===== config.mk =====
export PLATFORM = ihp-sg13g2
export DESIGN_NAME = id_ex_stage_flat
export DESIGN_NICKNAME = d
export VERILOG_FILES = /design/src/rtl/id_ex_stage_pkg.sv /design/src/rtl/id_ex_stage_if.sv /design/src/rtl/id_ex_stage_load_use_detect.sv /design/src/rtl/id_ex_stage.sv /design/src/flat_wrapper.sv
export SDC_FILE = /design/constraint.sdc
export NUM_CORES = 1
export LEC_CHECK = 0
export BUFFER_PORTS_ARGS = -buffer_cell sg13g2_buf_4
export CORE_UTILIZATION = 30
export CTS_CLUSTER_DIAMETER = 120
export DETAILED_ROUTE_END_ITERATION = 7
export GPL_ROUTABILITY_DRIVEN = 0
export PLACE_DENSITY = 0.64
export REMOVE_ABC_BUFFERS = 1
export SYNTH_ARGS = -nofsm -noshare
export SYNTH_HDL_FRONTEND = slang
export SYNTH_SLANG_ARGS = --single-unit

===== constraint.sdc =====
create_clock -name clk -period 3.6 [get_ports clk]
set_clock_uncertainty 0.15 [all_clocks]
set_input_delay 0.72 -clock clk [delete_from_list [all_inputs] [get_ports clk]]
set_output_delay 0.72 -clock clk [all_outputs]
set_load 0.02 [all_outputs]

===== src/rtl/id_ex_stage_pkg.sv =====
// lc3b_types: shared LC-3b datapath types used by the ID/EX stage slice.
//   lc3b_reg          3-bit register number
//   lc3b_word         16-bit datapath word
//   lc3b_control_word decoded control word carried down the pipeline
//   id_ex_state       hazard controller state (RUN / HOLD)
//   CTRL_NOP          all-zero control word used as a bubble
package lc3b_types;

  typedef logic [2:0]  lc3b_reg;
  typedef logic [15:0] lc3b_word;
  typedef logic [3:0]  lc3b_opcode;

  // use_op[1] : sr1 is read by the instruction
  // use_op[0] : sr2 is read (store source for STR/STB/STI)
  typedef struct packed {
    lc3b_opcode  opcode;
    logic [2:0]  aluop;
    logic [1:0]  use_op;
    logic        load_regfile;
    logic        load_cc;
    logic        read;
    logic        write;
    logic        indirect_rw;
  } lc3b_control_word;

  typedef enum logic {
    RUN  = 1'b0,
    HOLD = 1'b1
  } id_ex_state;

  localparam lc3b_control_word CTRL_NOP = '0;

endpackage


===== src/rtl/id_ex_stage_if.sv =====
// id_ex_if: ID-side inputs, downstream control and EX latch outputs of the
// ID/EX stage.
//   master : drives id_* fields, mem_stall, flush; observes ex_* and id_stall
//   slave  : the stage itself
interface id_ex_if;
  import lc3b_types::*;

  logic             id_valid;
  lc3b_control_word id_ctrl;
  lc3b_word         id_pc;
  lc3b_reg          id_sr1;
  lc3b_reg          id_sr2;
  lc3b_reg          id_dest;
  lc3b_word         id_sr1_data;
  lc3b_word         id_sr2_data;
  lc3b_word         id_imm;
  logic             mem_stall;
  logic             flush;

  logic             ex_valid;
  lc3b_control_word ex_ctrl;
  lc3b_word         ex_pc;
  lc3b_word         ex_sr1_data;
  lc3b_word         ex_sr2_data;
  lc3b_word         ex_imm;
  lc3b_reg          ex_dest;
  logic             id_stall;

  modport master (
    output id_valid, id_ctrl, id_pc, id_sr1, id_sr2, id_dest,
           id_sr1_data, id_sr2_data, id_imm, mem_stall, flush,
    input  ex_valid, ex_ctrl, ex_pc, ex_sr1_data, ex_sr2_data, ex_imm,
           ex_dest, id_stall
  );

  modport slave (
    input  id_valid, id_ctrl, id_pc, id_sr1, id_sr2, id_dest,
           id_sr1_data, id_sr2_data, id_imm, mem_stall, flush,
    output ex_valid, ex_ctrl, ex_pc, ex_sr1_data, ex_sr2_data, ex_imm,
           ex_dest, id_stall
  );

endinterface


===== src/rtl/id_ex_stage_load_use_detect.sv =====
// load_use_detect: combinational load-use hazard comparator.
//   id_valid, id_ctrl, id_sr1, id_sr2 : instruction in ID
//   ex_valid, ex_ctrl, ex_dest        : instruction in EX
//   luh     : ID reads a register the load in EX has not yet produced
//   bubbles : bubbles the hazard costs (2 for indirect loads, else 1)
module load_use_detect
  import lc3b_types::*;
(
  input  logic             id_valid,
  input  lc3b_control_word id_ctrl,
  input  lc3b_reg          id_sr1,
  input  lc3b_reg          id_sr2,
  input  logic             ex_valid,
  input  lc3b_control_word ex_ctrl,
  input  lc3b_reg          ex_dest,
  output logic             luh,
  output logic [1:0]       bubbles
);

  logic src_match;
  logic ex_is_load;

  assign src_match  = (id_ctrl.use_op[1] && (id_sr1 == ex_dest)) ||
                      (id_ctrl.use_op[0] && (id_sr2 == ex_dest));
  assign ex_is_load = ex_ctrl.read && ex_ctrl.load_regfile;
  assign luh        = id_valid && ex_valid && ex_is_load && src_match;
  assign bubbles    = ex_ctrl.indirect_rw ? 2'd2 : 2'd1;

endmodule


===== src/rtl/id_ex_stage.sv =====
// id_ex_stage: ID -> EX pipeline latch with load-use bubble insertion.
//   clk, reset : clock, synchronous active-high reset
//   bus        : id_ex_if.slave (ID fields in, EX latch out, mem_stall,
//                flush in, id_stall out)
// Optional build macro ID_EX_HAZARD_STATS_EN adds saturating counters
//   stat_bubbles (hazard bubbles loaded) and stat_flushes (flush cycles).
module id_ex_stage
  import lc3b_types::*;
(
  input  logic         clk,
  input  logic         reset,
  id_ex_if.slave       bus
`ifdef ID_EX_HAZARD_STATS_EN
  ,
  output logic [15:0]  stat_bubbles,
  output logic [15:0]  stat_flushes
`endif
);

  function automatic logic [15:0] sat_inc16(input logic [15:0] v);
    return (v == 16'hFFFF) ? v : v + 16'd1;
  endfunction

  id_ex_state       state_p0;
  logic [1:0]       hold_cnt_p0;

  logic             ex_valid_p1;
  lc3b_control_word ex_ctrl_p1;
  lc3b_word         ex_pc_p1;
  lc3b_word         ex_sr1_data_p1;
  lc3b_word         ex_sr2_data_p1;
  lc3b_word         ex_imm_p1;
  lc3b_reg          ex_dest_p1;

  logic             luh;
  logic [1:0]       bubbles;

  logic             load_bubble;
  logic             load_id;
  logic             hazard_bubble;
  logic             stall;

  load_use_detect u_luh (
    .id_valid (bus.id_valid),
    .id_ctrl  (bus.id_ctrl),
    .id_sr1   (bus.id_sr1),
    .id_sr2   (bus.id_sr2),
    .ex_valid (ex_valid_p1),
    .ex_ctrl  (ex_ctrl_p1),
    .ex_dest  (ex_dest_p1),
    .luh      (luh),
    .bubbles  (bubbles)
  );

  // Per-cycle action, in priority order flush > mem_stall > HOLD > luh.
  always_comb begin
    load_bubble   = 1'b0;
    load_id       = 1'b0;
    hazard_bubble = 1'b0;
    stall         = 1'b0;
    if (bus.flush) begin
      load_bubble = 1'b1;
    end else if (bus.mem_stall) begin
      stall = 1'b1;
    end else if (state_p0 == HOLD || luh) begin
      load_bubble   = 1'b1;
      hazard_bubble = 1'b1;
      stall         = 1'b1;
    end else begin
      load_id = 1'b1;
    end
  end

  // ---- ID -> EX boundary: control half of the latch ----
  always_ff @(posedge clk) begin
    if (reset) begin
      state_p0    <= RUN;
      hold_cnt_p0 <= 2'd0;
      ex_valid_p1 <= 1'b0;
      ex_ctrl_p1  <= CTRL_NOP;
    end else if (bus.flush) begin
      state_p0    <= RUN;
      hold_cnt_p0 <= 2'd0;
      ex_valid_p1 <= 1'b0;
      ex_ctrl_p1  <= CTRL_NOP;
    end else if (bus.mem_stall) begin
      state_p0    <= state_p0;
      hold_cnt_p0 <= hold_cnt_p0;
    end else if (state_p0 == HOLD) begin
      ex_valid_p1 <= 1'b0;
      ex_ctrl_p1  <= CTRL_NOP;
      // Leaving HOLD once the count would reach zero; a stray zero count
      // also exits rather than wrapping.
      if (hold_cnt_p0 <= 2'd1) begin
        hold_cnt_p0 <= 2'd0;
        state_p0    <= RUN;
      end else begin
        hold_cnt_p0 <= hold_cnt_p0 - 2'd1;
      end
    end else if (luh) begin
      ex_valid_p1 <= 1'b0;
      ex_ctrl_p1  <= CTRL_NOP;
      // The luh cycle is the first bubble; HOLD supplies the rest.
      if (bubbles > 2'd1) begin
        state_p0    <= HOLD;
        hold_cnt_p0 <= bubbles - 2'd1;
      end
    end else begin
      ex_valid_p1 <= bus.id_valid;
      ex_ctrl_p1  <= bus.id_valid ? bus.id_ctrl : CTRL_NOP;
    end
  end

  // ---- ID -> EX boundary: data half of the latch ----
  always_ff @(posedge clk) begin
    if (reset) begin
      ex_pc_p1       <= '0;
      ex_sr1_data_p1 <= '0;
      ex_sr2_data_p1 <= '0;
      ex_imm_p1      <= '0;
      ex_dest_p1     <= '0;
    end else if (load_bubble || load_id) begin
      ex_pc_p1       <= bus.id_pc;
      ex_sr1_data_p1 <= bus.id_sr1_data;
      ex_sr2_data_p1 <= bus.id_sr2_data;
      ex_imm_p1      <= bus.id_imm;
      ex_dest_p1     <= bus.id_dest;
    end
  end

`ifdef ID_EX_HAZARD_STATS_EN
  always_ff @(posedge clk) begin
    if (reset) begin
      stat_bubbles <= 16'd0;
      stat_flushes <= 16'd0;
    end else begin
      if (hazard_bubble) stat_bubbles <= sat_inc16(stat_bubbles);
      if (bus.flush)     stat_flushes <= sat_inc16(stat_flushes);
    end
  end
`endif

  assign bus.ex_valid    = ex_valid_p1;
  assign bus.ex_ctrl     = ex_ctrl_p1;
  assign bus.ex_pc       = ex_pc_p1;
  assign bus.ex_sr1_data = ex_sr1_data_p1;
  assign bus.ex_sr2_data = ex_sr2_data_p1;
  assign bus.ex_imm      = ex_imm_p1;
  assign bus.ex_dest     = ex_dest_p1;
  assign bus.id_stall    = stall;

endmodule


===== src/flat_wrapper.sv =====
// flat-port wrapper written by rule: the top's interface ports become plain ports
module id_ex_stage_flat import lc3b_types::*;
  (clk, reset, bus_id_valid, bus_id_ctrl, bus_id_pc, bus_id_sr1, bus_id_sr2, bus_id_dest, bus_id_sr1_data, bus_id_sr2_data, bus_id_imm, bus_mem_stall, bus_flush, bus_ex_valid, bus_ex_ctrl, bus_ex_pc, bus_ex_sr1_data, bus_ex_sr2_data, bus_ex_imm, bus_ex_dest, bus_id_stall);
  id_ex_if bus_i ();
  input  logic clk;
  input  logic reset;
  input wire logic [$bits(bus_i.id_valid)-1:0] bus_id_valid;
  input wire logic [$bits(bus_i.id_ctrl)-1:0] bus_id_ctrl;
  input wire logic [$bits(bus_i.id_pc)-1:0] bus_id_pc;
  input wire logic [$bits(bus_i.id_sr1)-1:0] bus_id_sr1;
  input wire logic [$bits(bus_i.id_sr2)-1:0] bus_id_sr2;
  input wire logic [$bits(bus_i.id_dest)-1:0] bus_id_dest;
  input wire logic [$bits(bus_i.id_sr1_data)-1:0] bus_id_sr1_data;
  input wire logic [$bits(bus_i.id_sr2_data)-1:0] bus_id_sr2_data;
  input wire logic [$bits(bus_i.id_imm)-1:0] bus_id_imm;
  input wire logic [$bits(bus_i.mem_stall)-1:0] bus_mem_stall;
  input wire logic [$bits(bus_i.flush)-1:0] bus_flush;
  output wire logic [$bits(bus_i.ex_valid)-1:0] bus_ex_valid;
  output wire logic [$bits(bus_i.ex_ctrl)-1:0] bus_ex_ctrl;
  output wire logic [$bits(bus_i.ex_pc)-1:0] bus_ex_pc;
  output wire logic [$bits(bus_i.ex_sr1_data)-1:0] bus_ex_sr1_data;
  output wire logic [$bits(bus_i.ex_sr2_data)-1:0] bus_ex_sr2_data;
  output wire logic [$bits(bus_i.ex_imm)-1:0] bus_ex_imm;
  output wire logic [$bits(bus_i.ex_dest)-1:0] bus_ex_dest;
  output wire logic [$bits(bus_i.id_stall)-1:0] bus_id_stall;
  assign bus_i.id_valid = bus_id_valid;
  assign bus_i.id_ctrl = bus_id_ctrl;
  assign bus_i.id_pc = bus_id_pc;
  assign bus_i.id_sr1 = bus_id_sr1;
  assign bus_i.id_sr2 = bus_id_sr2;
  assign bus_i.id_dest = bus_id_dest;
  assign bus_i.id_sr1_data = bus_id_sr1_data;
  assign bus_i.id_sr2_data = bus_id_sr2_data;
  assign bus_i.id_imm = bus_id_imm;
  assign bus_i.mem_stall = bus_mem_stall;
  assign bus_i.flush = bus_flush;
  assign bus_ex_valid = bus_i.ex_valid;
  assign bus_ex_ctrl = bus_i.ex_ctrl;
  assign bus_ex_pc = bus_i.ex_pc;
  assign bus_ex_sr1_data = bus_i.ex_sr1_data;
  assign bus_ex_sr2_data = bus_i.ex_sr2_data;
  assign bus_ex_imm = bus_i.ex_imm;
  assign bus_ex_dest = bus_i.ex_dest;
  assign bus_id_stall = bus_i.id_stall;
  id_ex_stage u_core (.clk(clk), .reset(reset), .bus(bus_i));
endmodule

==> flow_summary_export.csv, run 1 <==
group,metric,value,unit
final_layout,area_delta_synth_final,58.4,%
floorplan,die_h,185,um
detailed_routing,viasPerCell,4.94,
power_and_ir_drop,power_leakage,788,nW
worst_setup_path,reg2reg_to,"u_core.bus.ex_ctrl[10]",
global_route,antenna_found_initial,0,
worst_setup_path,ff2ff_setup_slack,2.08,ns
timing,tightest_slew,0.300,ns
detailed_routing,vias,3402,
detailed_routing,wirelength,16500,um
placement,hpwl,13900,um
cts,htree_levels,4,
outcome,violations,"max-fanout violations",
detailed_routing,wl_metal4,96,um
global_route,grt_max_degree,17,
yosys,yosys_warnings,1,
hold_path,min_from,"u_core.hold_cnt_p0[1]",
yosys,synth.distinct_cells,23,
floorplan,fp.dieArea,0.0343,sq mm
global_route,gr-usage-metal3,10.9,%
cts,clkLatencyLatePin,0.29,ns
cts,cts_tree,"done",
cts,clockRootBuffer,"buf_8",
yosys,synthCells,398,
final_layout,fin_nets,772,
worst_setup_path,ff2ff_path_depth,5,
detailed_routing,avgRoutedWirePerCell,23.9,um
detailed_routing,routed-wl-metal3,7590,um
detailed_routing,drcViolationCount,0,
yosys,synth-seq-area-share,61.5,%
final_layout,multi_input_area,0.00235,sq mm
worst_setup_path,cp-end-kind,"output pin",
global_route,gr-total-overflow,0,
floorplan,die_w,185,um
yosys,ys_ff_latch,85,
floorplan,initial_core_util,30.7,%
detailed_routing,wl_metal2,8800,um
floorplan,coreArea,0.0221,sq mm
timing,finalHoldViolCount,0,
floorplan,io_pins,175,
timing,finalCriticalPeriod,2.40,ns
worst_setup_path,setup.worst_path.class,"in -> out",
cts,cts_hold_buf,0,
cts,cts_sinks,85,
timing,rsz0062_at_grt,"no",
detailed_routing,first_pass_iters,4,
floorplan,rows,39,
timing,drv_slew,0,
worst_setup_path,start_kind,"input port",
final_layout,fillCellCount,1295,
timing,fin_setup_tns,0,ns
final_layout,ff_latch_area,0.00416,sq mm
final_layout,final_layout_size_suffix_gt1_share,28.0,%
flow_run,max_cap_viol_count,0,
cts,cts.path.max_buffers,2,
worst_setup_path,cp.arrival,1.53,ns
cts,cts-buffers-inserted,17,
hold_path,worstHoldPathCells,2,
global_route,grt_pass1_wl,25100,um
detailed_routing,postRouteAntennaNets,0,
timing,relSlewSlack,88.0,%
power_and_ir_drop,p_per_area,237,mW/mm^2
outcome,status,"complete, but fails checks",
hold_path,worst_hold_path_type,"reg -> reg",
final_layout,post-route-util,48.6,%
global_route,busiest_layer,"Metal2",
global_route,grtUsagemetal2,15.8,%
cts,cts_resized,0,
global_route,grtUsagemetal4,0,%
worst_setup_path,crit_fanout,4,
timing,drv_fanout,1,
worst_setup_path,cp_data_required_time,2.73,ns
placement,io_buffers,174,
floorplan,tapCellCount,0,
timing,fmax,417,MHz
timing,period_share,66.5,%
global_route,grt_use_total,6.58,%
power_and_ir_drop,vdd_drop_max,0.00414,V
yosys,netlist_area,0.00677,sq mm
hold_path,hold-path-endpoint,"u_core.hold_cnt_p0[1]",
detailed_routing,drt_iter0_markers,154,
yosys,syn_avg_cell_area,17.0,sq um
final_layout,antenna_cells,0,
worst_setup_path,r2r-start,"u_core.bus.ex_dest[1]",
cts,clkTransAtPathRegs,0.03,ns
global_route,grt_pass1_vias,3675,
timing,finalSetupViolCount,0,
cts,cts_setup_buffers,0,
[report_power, final]
group / internal [mW] / switching (mW)
clock network: 0.674 / 0.302
registers: 1.33 / 0.0187
logic: 0.113 / 0.106
[layout make-up]
cell class	instances	share of cell area [%]
Tie cell	85	5.75
Inverter	1	0.0507
Clock buffer	17	6.98
Sequential cell	85	38.8
Timing Repair Buffer	210	26.0
Clock inverter	11	0.558
Multi-Input combinational cell	280	21.9
[cells by family (layout without fill, tap and decap cells)]
family / after synthesis / after routing / synth area share (%)
AO/OA/AOI/OAI: 90 / 90 / 12.3
buffers and inverters: 32 / 239 / 3.78
XOR/XNOR: 6 / 6 / 1.29
other: 1 / 85 / 0.107
flip-flops: 85 / 85 / 61.5
AND/OR/NAND/NOR: 184 / 184 / 21.0
[metrics by stage]
step                      setup slack (ns)  power (mW)  area, sq um  instances  hold slack (ns)
after global routing                  1.15        2.63        10700        689            0.158
after global placement                1.27        1.58         9920        661            0.121
after detailed placement              1.20        1.58         9920        661            0.128
after floorplan                       1.06        1.43         7130        451            0.110
final                                 1.20        2.54        10700        689            0.133
after CTS                             1.19        2.58        10700        689            0.138
[critical path, stage by stage]
cell and delay, ns:
buf_4 0.07, xnor2_1 0.08, nand4_1 0.29, a21o_1 0.18
a21oi_1 0.08, buf_4 0.12
[layout by cell type (no fill, tap or decap), drive strengths merged, types with 2 or more instances in the layout]
| cell type | count |
|---|---|
| a21oi | 70 |
| a21o | 2 |
| buf | 227 |
| nand2 | 152 |
| nand4 | 17 |
| inv | 12 |
| tiehi | 85 |
| nand2b | 2 |
| nand3 | 3 |
| nor2b | 2 |
| nor2 | 4 |
| dfrbpq | 85 |
| o21ai | 17 |
| xnor2 | 6 |
[worst max path at each step]
stage	start	end	slack, ns	cells after the start
2_1_floorplan	bus_mem_stall	u_core.bus.ex_dest[0]	1.06	4
3_3_place_gp	bus_id_sr2[1]	bus_id_stall	1.27	6
3_5_place_dp	bus_id_sr1[2]	bus_id_stall	1.20	6
4_1_cts	bus_id_sr1[2]	bus_id_stall	1.19	6
5_1_grt	bus_id_sr1[2]	bus_id_stall	1.15	6
6_report	bus_id_sr1[2]	bus_id_stall	1.20	6
[sequential cells by signal, summed over array words and instances (netlist names)]
register / count
u_core.bus.ex_sr1_data: 16
u_core.bus.ex_pc: 16
u_core.bus.ex_valid: 1
u_core.hold_cnt_p0: 2
u_core.bus.ex_sr2_data: 16
u_core.bus.ex_imm: 16
u_core.state_p0: 1
u_core.bus.ex_ctrl: 14
u_core.bus.ex_dest: 3
[metal layers]
| metal | part of all wire [%] | up-vias |
|---|---|---|
| Metal1 | - | 1880 |
| Metal2 | 53 | 1502 |
| Metal3 | 46 | 20 |
| Metal4 | 0.58 | 0 |
| Metal5 | 0 | - |
[synth_stat cells]
cell | number | area [sq um]
nand2b_1 | 2 | 18.1
buf_1 | 25 | 181
nand2_1 | 152 | 1100
and4_1 | 1 | 14.5
or2_1 | 1 | 9.07
nor2b_1 | 2 | 18.1
a21o_1 | 2 | 25.4
nand3_1 | 3 | 27.2
nor2_2 | 1 | 10.9
nor3_1 | 1 | 9.07
o21ai_1 | 17 | 154
and2_1 | 1 | 9.07
buf_8 | 1 | 23.6
nand4_1 | 17 | 185
dfrbpq_1 | 85 | 4160
xnor2_1 | 6 | 87.1
a21oi_1 | 69 | 626
nor2_1 | 3 | 21.8
buf_2 | 5 | 45.4
tiehi | 1 | 7.26
inv_1 | 1 | 5.44
a21oi_2 | 1 | 14.5
a221oi_1 | 1 | 14.5
Power figures use the tool's default switching activity.
==> inputs of run 2 (changes only) <==
--- a/config.mk
+++ b/config.mk
@@ -5,12 +5,13 @@
 export SDC_FILE = /design/constraint.sdc
 export NUM_CORES = 1
 export LEC_CHECK = 0
+export ABC_AREA = 1
 export BUFFER_PORTS_ARGS = -buffer_cell sg13g2_buf_4
 export CORE_UTILIZATION = 30
 export CTS_CLUSTER_DIAMETER = 120
 export DETAILED_ROUTE_END_ITERATION = 7
 export GPL_ROUTABILITY_DRIVEN = 0
-export PLACE_DENSITY = 0.64
+export PLACE_DENSITY = 0.66
 export REMOVE_ABC_BUFFERS = 1
 export SYNTH_ARGS = -nofsm -noshare
 export SYNTH_HDL_FRONTEND = slang
==> constraint.sdc (replaced) <==
create_clock -name clk -period 2.1 [get_ports clk]
set_clock_uncertainty 0.15 [all_clocks]
set_input_delay 0.42 -clock clk [delete_from_list [all_inputs] [get_ports clk]]
set_output_delay 0.42 -clock clk [all_outputs]
set_load 0.02 [all_outputs]
==> run 2 against run 1 <==
  * The flow still finishes with violations (max-fanout violations)
  * Worst hold slack improved by 0.0051 ns
  * First-iteration DRC count decreased by 23%
  * Critical path depth grew 4
  * Sequential power rose by 73%
  * Wire length up 1.5%
  * Combinational power grew 100%
  * Area after synthesis up 4.0%
  * Count of clock-buffer cells in the layout is the same
  * Sequential cell count is the same
  * Global-route usage about the same
  * Critical endpoint unchanged
  * Via count is 2.6% higher
  * Critical path type is now reg -> out
==> flow_summary_export.csv, run 2 <==
group,metric,value,unit
outcome,status,"complete, but fails checks",
outcome,violations,"max-fanout violations",
floorplan,initial_core_util,30.5,%
floorplan,fp.dieArea,0.0354,sq mm
final_layout,final_common_cell,"buf_4",
timing,fin_setup_tns,0,ns
hold_path,worst_hold_path_type,"reg -> reg",
worst_setup_path,cpMostUsedCell,"nand2_1",
floorplan,rows,40,
yosys,yosys_warnings,1,
final_layout,ff_latch_area,0.00416,sq mm
timing,setup_slack,0.314,ns
detailed_routing,wirelength,16700,um
yosys,synth.top_cell.area_share,59.1,%
worst_setup_path,setup.worst_path.class,"reg -> out",
detailed_routing,routed-wl-metal3,8210,um
yosys,netlist_area,0.00705,sq mm
floorplan,die_w,188,um
floorplan,coreArea,0.0231,sq mm
timing,period_share,85.1,%
final_layout,area_delta_synth_final,57.8,%
yosys,syn_avg_cell_area,16.3,sq um
yosys,synth_area_leaders,"dfrbpq_1 (59%), a21oi_1 (9.4%), o21ai_1 (8.8%), inv_1 (6.7%), nand2_1 (2.6%)",
yosys,synth.distinct_cells,22,
global_route,gr-total-overflow,0,
floorplan,io_pins,175,
timing,rsz0062_at_grt,"no",
cts,cts_tree,"done",
timing,drv_slew,0,
detailed_routing,wl_metal2,8490,um
detailed_routing,drt_iter0_markers,119,
cts,clkLatencyLatePin,0.30,ns
worst_setup_path,cp_cell_sequence,"inv_2, nand2_1, nor2b_1, nand2_1, nand2_2, nand2_2, nand2_1, nor2_1, nor2_1, buf_4",
worst_setup_path,crit_fanout,5,
detailed_routing,drcViolationCount,0,
power_and_ir_drop,power_leakage,826,nW
detailed_routing,postRouteAntennaNets,0,
global_route,antenna_found_initial,0,
final_layout,final_layout_size_suffix_gt1_share,29.5,%
worst_setup_path,cpPeakStageDelay,0.24,ns
timing,finalHoldViolCount,0,
yosys,ys.flop_type,"dfrbpq_1",
final_layout,fin_nets,819,
placement,preCtsSetupSlack,0.290,ns
global_route,grt_use_total,6.59,%
cts,cts-buffers-inserted,17,
worst_setup_path,cp_data_required_time,1.53,ns
cts,cts.path.max_buffers,2,
cts,cts_hold_buf,0,
cts,htree_levels,4,
detailed_routing,viasPerCell,4.74,
yosys,synthMostInstantiatedCell,"inv_1",
cts,cts_sinks,85,
yosys,netlist_top_cells_count,"inv_1 (87), dfrbpq_1 (85), a21oi_1 (73)",
timing,fmax,560,MHz
floorplan,tapCellCount,0,
detailed_routing,vias,3491,
yosys,yosysTopAreaCell,"dfrbpq_1",
worst_setup_path,cp_slowest_cell,"dfrbpq_1",
worst_setup_path,start_kind,"flip-flop",
detailed_routing,wl_metal4,47,um
worst_setup_path,cp-end-kind,"output pin",
timing,finalSetupViolCount,0,
yosys,ys_ff_latch,85,
detailed_routing,avgRoutedWirePerCell,22.7,um
yosys,synthCells,432,
detailed_routing,first_pass_iters,4,
final_layout,fillCellCount,1377,
final_layout,antenna_cells,0,
detailed_routing,top_layer,"Metal4",
final_layout,multi_input_area,0.00217,sq mm
power_and_ir_drop,p_per_area,401,mW/mm^2
timing,relSlewSlack,86.7,%
flow_run,max_cap_viol_count,0,
cts,clkTransAtPathRegs,0.03,ns
timing,finalCriticalPeriod,1.79,ns
timing,drv_fanout,1,
floorplan,die_h,188,um
global_route,grt_pass1_vias,3871,
timing,tightest_slew,0.332,ns
cts,cts_resized,0,
placement,io_buffers,174,
placement,hpwl,14200,um
power_and_ir_drop,vdd_drop_max,0.00939,V
cts,cts_setup_buffers,0,
worst_setup_path,cp.arrival,1.22,ns
global_route,grt_max_degree,17,
final_layout,final_cell_mix,"buf_4 (174), inv_1 (98), dfrbpq_1 (85), tiehi (85), a21oi_1 (73)",
cts,clockRootBuffer,"buf_8",
yosys,synth-seq-area-share,59.1,%
global_route,grt_pass1_wl,26200,um
-- run 2: cell families (layout without fill, tap and decap cells) --
| family | Yosys count | after routing | share of synthesized area (%) |
|---|---|---|---|
| AO/OA/AOI/OAI | 142 | 142 | 18.3 |
| XOR/XNOR | 4 | 4 | 0.824 |
| buffers and inverters | 116 | 336 | 10.0 |
| flip-flops | 85 | 85 | 59.1 |
| other | 1 | 85 | 0.103 |
| AND/OR/NAND/NOR | 84 | 84 | 11.6 |
-- run 2: layer usage --
metal	vias to the layer above	global-route usage (%)
Metal1	1956	-
Metal2	1525	15.4
Metal3	10	11.4
Metal4	0	0
Metal5	-	0
-- run 2: final timing paths --
check / endpoint / slack, ns / from / cells after the start
max reg2reg: u_core.bus.ex_ctrl[8] / 0.51 / u_core.bus.ex_dest[1] / 10
min: u_core.bus.ex_sr2_data[9] / 0.14 / u_core.bus.ex_sr2_data[9] / 2
min reg2reg: u_core.bus.ex_sr2_data[9] / 0.14 / u_core.bus.ex_sr2_data[9] / 2
max: bus_id_stall / 0.31 / u_core.bus.ex_dest[0] / 10
-- run 2: where the power goes --
group / internal, mW / total [mW] / switching [mW]
registers: 2.29 / 2.33 / 0.0373
clock network: 1.15 / 1.68 / 0.523
logic: 0.229 / 0.447 / 0.218
-- run 2: worst max-delay path: cells and delay by family, from the launching register on --
family,cells,cell delay (ns)
flip-flops,1,0.24
AND/OR/NAND/NOR,8,0.51
buffers and inverters,2,0.17
-- run 2: through the flow --
step           util [%]  hold WS [ns]  area [sq um]  instances  power [mW]
2_1_floorplan         -         0.121          7430        488        2.53
3_3_place_gp       44.7         0.128         10300        708        2.79
3_5_place_dp       44.7         0.134         10300        708        2.80
4_1_cts            48.2         0.140         11100        736        4.50
5_1_grt            48.2         0.130         11100        736        4.62
6_report           48.2         0.138         11100        736        4.46
-- run 2: cell type report --
type | instances | area share, %
repair buffers | 220 | 25.9
clock buffers | 17 | 6.74
flip-flops and latches | 85 | 37.4
inverters | 88 | 4.32
clock inverters | 11 | 0.538
multi-input cells | 230 | 19.5
tie cells | 85 | 5.55
==> inputs of run 3 (changes only) <==
--- a/config.mk
+++ b/config.mk
@@ -11,7 +11,7 @@
 export CTS_CLUSTER_DIAMETER = 120
 export DETAILED_ROUTE_END_ITERATION = 7
 export GPL_ROUTABILITY_DRIVEN = 0
-export PLACE_DENSITY = 0.66
+export PLACE_DENSITY_LB_ADDON = 0.2
 export REMOVE_ABC_BUFFERS = 1
 export SYNTH_ARGS = -nofsm -noshare
 export SYNTH_HDL_FRONTEND = slang
==> run 3 against run 2 <==
  * The run still ends with max-fanout violations unresolved
  * Fmax up 1.9%
  * Count of clock-buffer cells in the layout unchanged
  * Cell area down 0.41%
  * Worst setup slack better by 0.034 ns
  * Combinational power down 2%
  * Worst hold slack worse by 0.0010 ns
  * Sequential cell count unchanged
  * Die area unchanged
  * Total power down 0.23%
  * Critical endpoint unchanged
  * Largest cell class unchanged
==> flow_summary_export.csv, run 3 (synthesis gave the netlist of run 2 again) <==
group,metric,value,unit
cts,cts_resized,0,
worst_setup_path,cp.arrival,1.18,ns
worst_setup_path,cpPeakStageDelay,0.22,ns
floorplan,initial_core_util,30.5,%
timing,drv_fanout,1,
cts,clockRootBuffer,"buf_8",
final_layout,fin_nets,815,
flow_run,max_cap_viol_count,0,
timing,rsz0062_at_grt,"no",
detailed_routing,first_pass_iters,4,
timing,relSlewSlack,86.9,%
cts,cts_setup_buffers,0,
power_and_ir_drop,combPwrFrac,9.9,%
power_and_ir_drop,net-switching-power,771,uW
worst_setup_path,cp_cell_sequence,"xor2_1, nor2_1, nand2_1, nand2_2, nand2_2, nand2_1, nor2_1, nor2_1, buf_4",
floorplan,tapCellCount,0,
floorplan,die_h,188,um
power_and_ir_drop,p_per_area,401,mW/mm^2
final_layout,antenna_cells,0,
final_layout,final_layout_size_suffix_gt1_share,29.5,%
timing,fmax,570,MHz
cts,cts-buffers-inserted,17,
hold_path,hold-path-endpoint,"u_core.bus.ex_sr1_data[6]",
power_and_ir_drop,p_clk_share,37.7,%
worst_setup_path,crit_fanout,4,
cts,cts_tree,"done",
detailed_routing,vias,3397,
detailed_routing,wl_metal2,8180,um
cts,cts_hold_buf,0,
detailed_routing,drcViolationCount,0,
worst_setup_path,cp_data_required_time,1.53,ns
power_and_ir_drop,seq_power_share,52.4,%
global_route,antenna_found_initial,0,
detailed_routing,postRouteAntennaNets,0,
power_and_ir_drop,power.internal,3.67,mW
timing,finalHoldViolCount,0,
detailed_routing,viasPerCell,4.64,
worst_setup_path,setup.worst_path.class,"reg -> out",
global_route,gr-total-overflow,0,
floorplan,die_w,188,um
detailed_routing,routed-wl-metal3,7780,um
global_route,grt_use_total,6.26,%
timing,tightest_slew,0.328,ns
worst_setup_path,ff2ff_setup_slack,0.53,ns
final_layout,final_common_cell,"buf_4",
worst_setup_path,cp-end-kind,"output pin",
cts,clkLatencyLatePin,0.29,ns
placement,placed_area,0.0103,sq mm
detailed_routing,drt_iter0_markers,113,
power_and_ir_drop,power_leakage,826,nW
cts,cts.path.max_buffers,2,
cts,cts_sinks,85,
worst_setup_path,ff2ff_path_depth,10,
global_route,grt_max_degree,17,
hold_path,min_from,"u_core.bus.ex_sr1_data[6]",
detailed_routing,wl_metal4,53,um
cts,htree_levels,4,
timing,holdWs,0.137,ns
worst_setup_path,cp_slowest_cell,"dfrbpq_1",
timing,finalCriticalPeriod,1.75,ns
final_layout,final_cell_mix,"buf_4 (174), inv_1 (98), dfrbpq_1 (85), tiehi (85), a21oi_1 (73)",
placement,hpwl,13500,um
timing,period_share,83.5,%
outcome,violations,"max-fanout violations",
worst_setup_path,start_kind,"flip-flop",
outcome,status,"complete, but fails checks",
detailed_routing,wirelength,16000,um
timing,drv_slew,0,
detailed_routing,avgRoutedWirePerCell,21.9,um
final_layout,area_delta_synth_final,57.2,%
hold_path,worstHoldPathCells,2,
final_layout,stdcell_area,0.0111,sq mm
worst_setup_path,reg2reg_to,"u_core.bus.ex_ctrl[9]",
worst_setup_path,crit_buf_inv,1,
power_and_ir_drop,sw_frac_of_total,17.3,%
floorplan,rows,40,
hold_path,worst_hold_path_type,"reg -> reg",
global_route,grt_pass1_vias,3726,
floorplan,io_pins,175,
power_and_ir_drop,vdd_drop_max,0.00378,V
placement,io_buffers,174,
worst_setup_path,crit_family,"simple AND/OR/NAND/NOR gates",
worst_setup_path,cpMostUsedCell,"nor2_1",
timing,finalSetupViolCount,0,
floorplan,coreArea,0.0231,sq mm
global_route,grt_pass1_wl,24900,um
power_and_ir_drop,total_power,4.45,mW
floorplan,fp.dieArea,0.0354,sq mm
cts,clkTransAtPathRegs,0.03,ns
worst_setup_path,r2r-start,"u_core.bus.ex_dest[2]",
==> run 3: per-layer routing <==
| metal | vias to the layer above | track usage, % | part of all wire [%] |
|---|---|---|---|
| Metal5 | - | 0 | 0 |
| Metal4 | 0 | 0 | 0.33 |
| Metal3 | 10 | 10.9 | 49 |
| Metal2 | 1438 | 14.5 | 51 |
| Metal1 | 1949 | - | - |
==> run 3: cell type report <==
cell class	count	area (sq um)
Sequential cell	85	4160
Fill cell	1403	12000
Multi-Input combinational cell	230	2170
Clock inverter	11	59.9
Tie cell	85	617
Clock buffer	17	749
Timing Repair Buffer	216	2830
Inverter	88	481
==> run 3: worst min-delay path, stage by stage, from the launching register on <==
cell      delay, ns
dfrbpq_1       0.18
inv_1          0.03
a21oi_1        0.05
==> run 3: per-stage QoR <==
stage | TNS, ns | setup slack (ns) | std cells | utilization (%)
final | 0 | 0.347 | 732 | 48.0
after global routing | 0 | 0.230 | 732 | 48.0
after CTS | 0 | 0.313 | 732 | 48.0
after detailed placement | 0 | 0.303 | 704 | 44.5
after global placement | 0 | 0.389 | 704 | 44.5
after floorplan | -110.61 | -1.65 | 488 | -
==> run 3: worst max path at each step <==
stage                                     start                endpoint  slack (ns)  depth (start not counted)
after floorplan                   bus_mem_stall   u_core.bus.ex_dest[0]       -1.65                          3
after global placement            bus_mem_stall    u_core.bus.ex_pc[12]        0.39                          8
after detailed placement          bus_id_sr1[2]  u_core.bus.ex_ctrl[13]        0.30                         11
after CTS                 u_core.bus.ex_dest[2]            bus_id_stall        0.31                          9
after global routing      u_core.bus.ex_dest[0]            bus_id_stall        0.23                         10
final                     u_core.bus.ex_dest[2]            bus_id_stall        0.35                          9
==> run 3: power groups by stage <==
stage	Clock [mW]	Combinational (mW)	Sequential, mW
3_5_place_dp	0	0.445	2.35
3_3_place_gp	0	0.441	2.35
5_1_grt	1.79	0.485	2.34
2_1_floorplan	0	0.139	2.39
4_1_cts	1.72	0.446	2.33
6_report	1.68	0.439	2.33
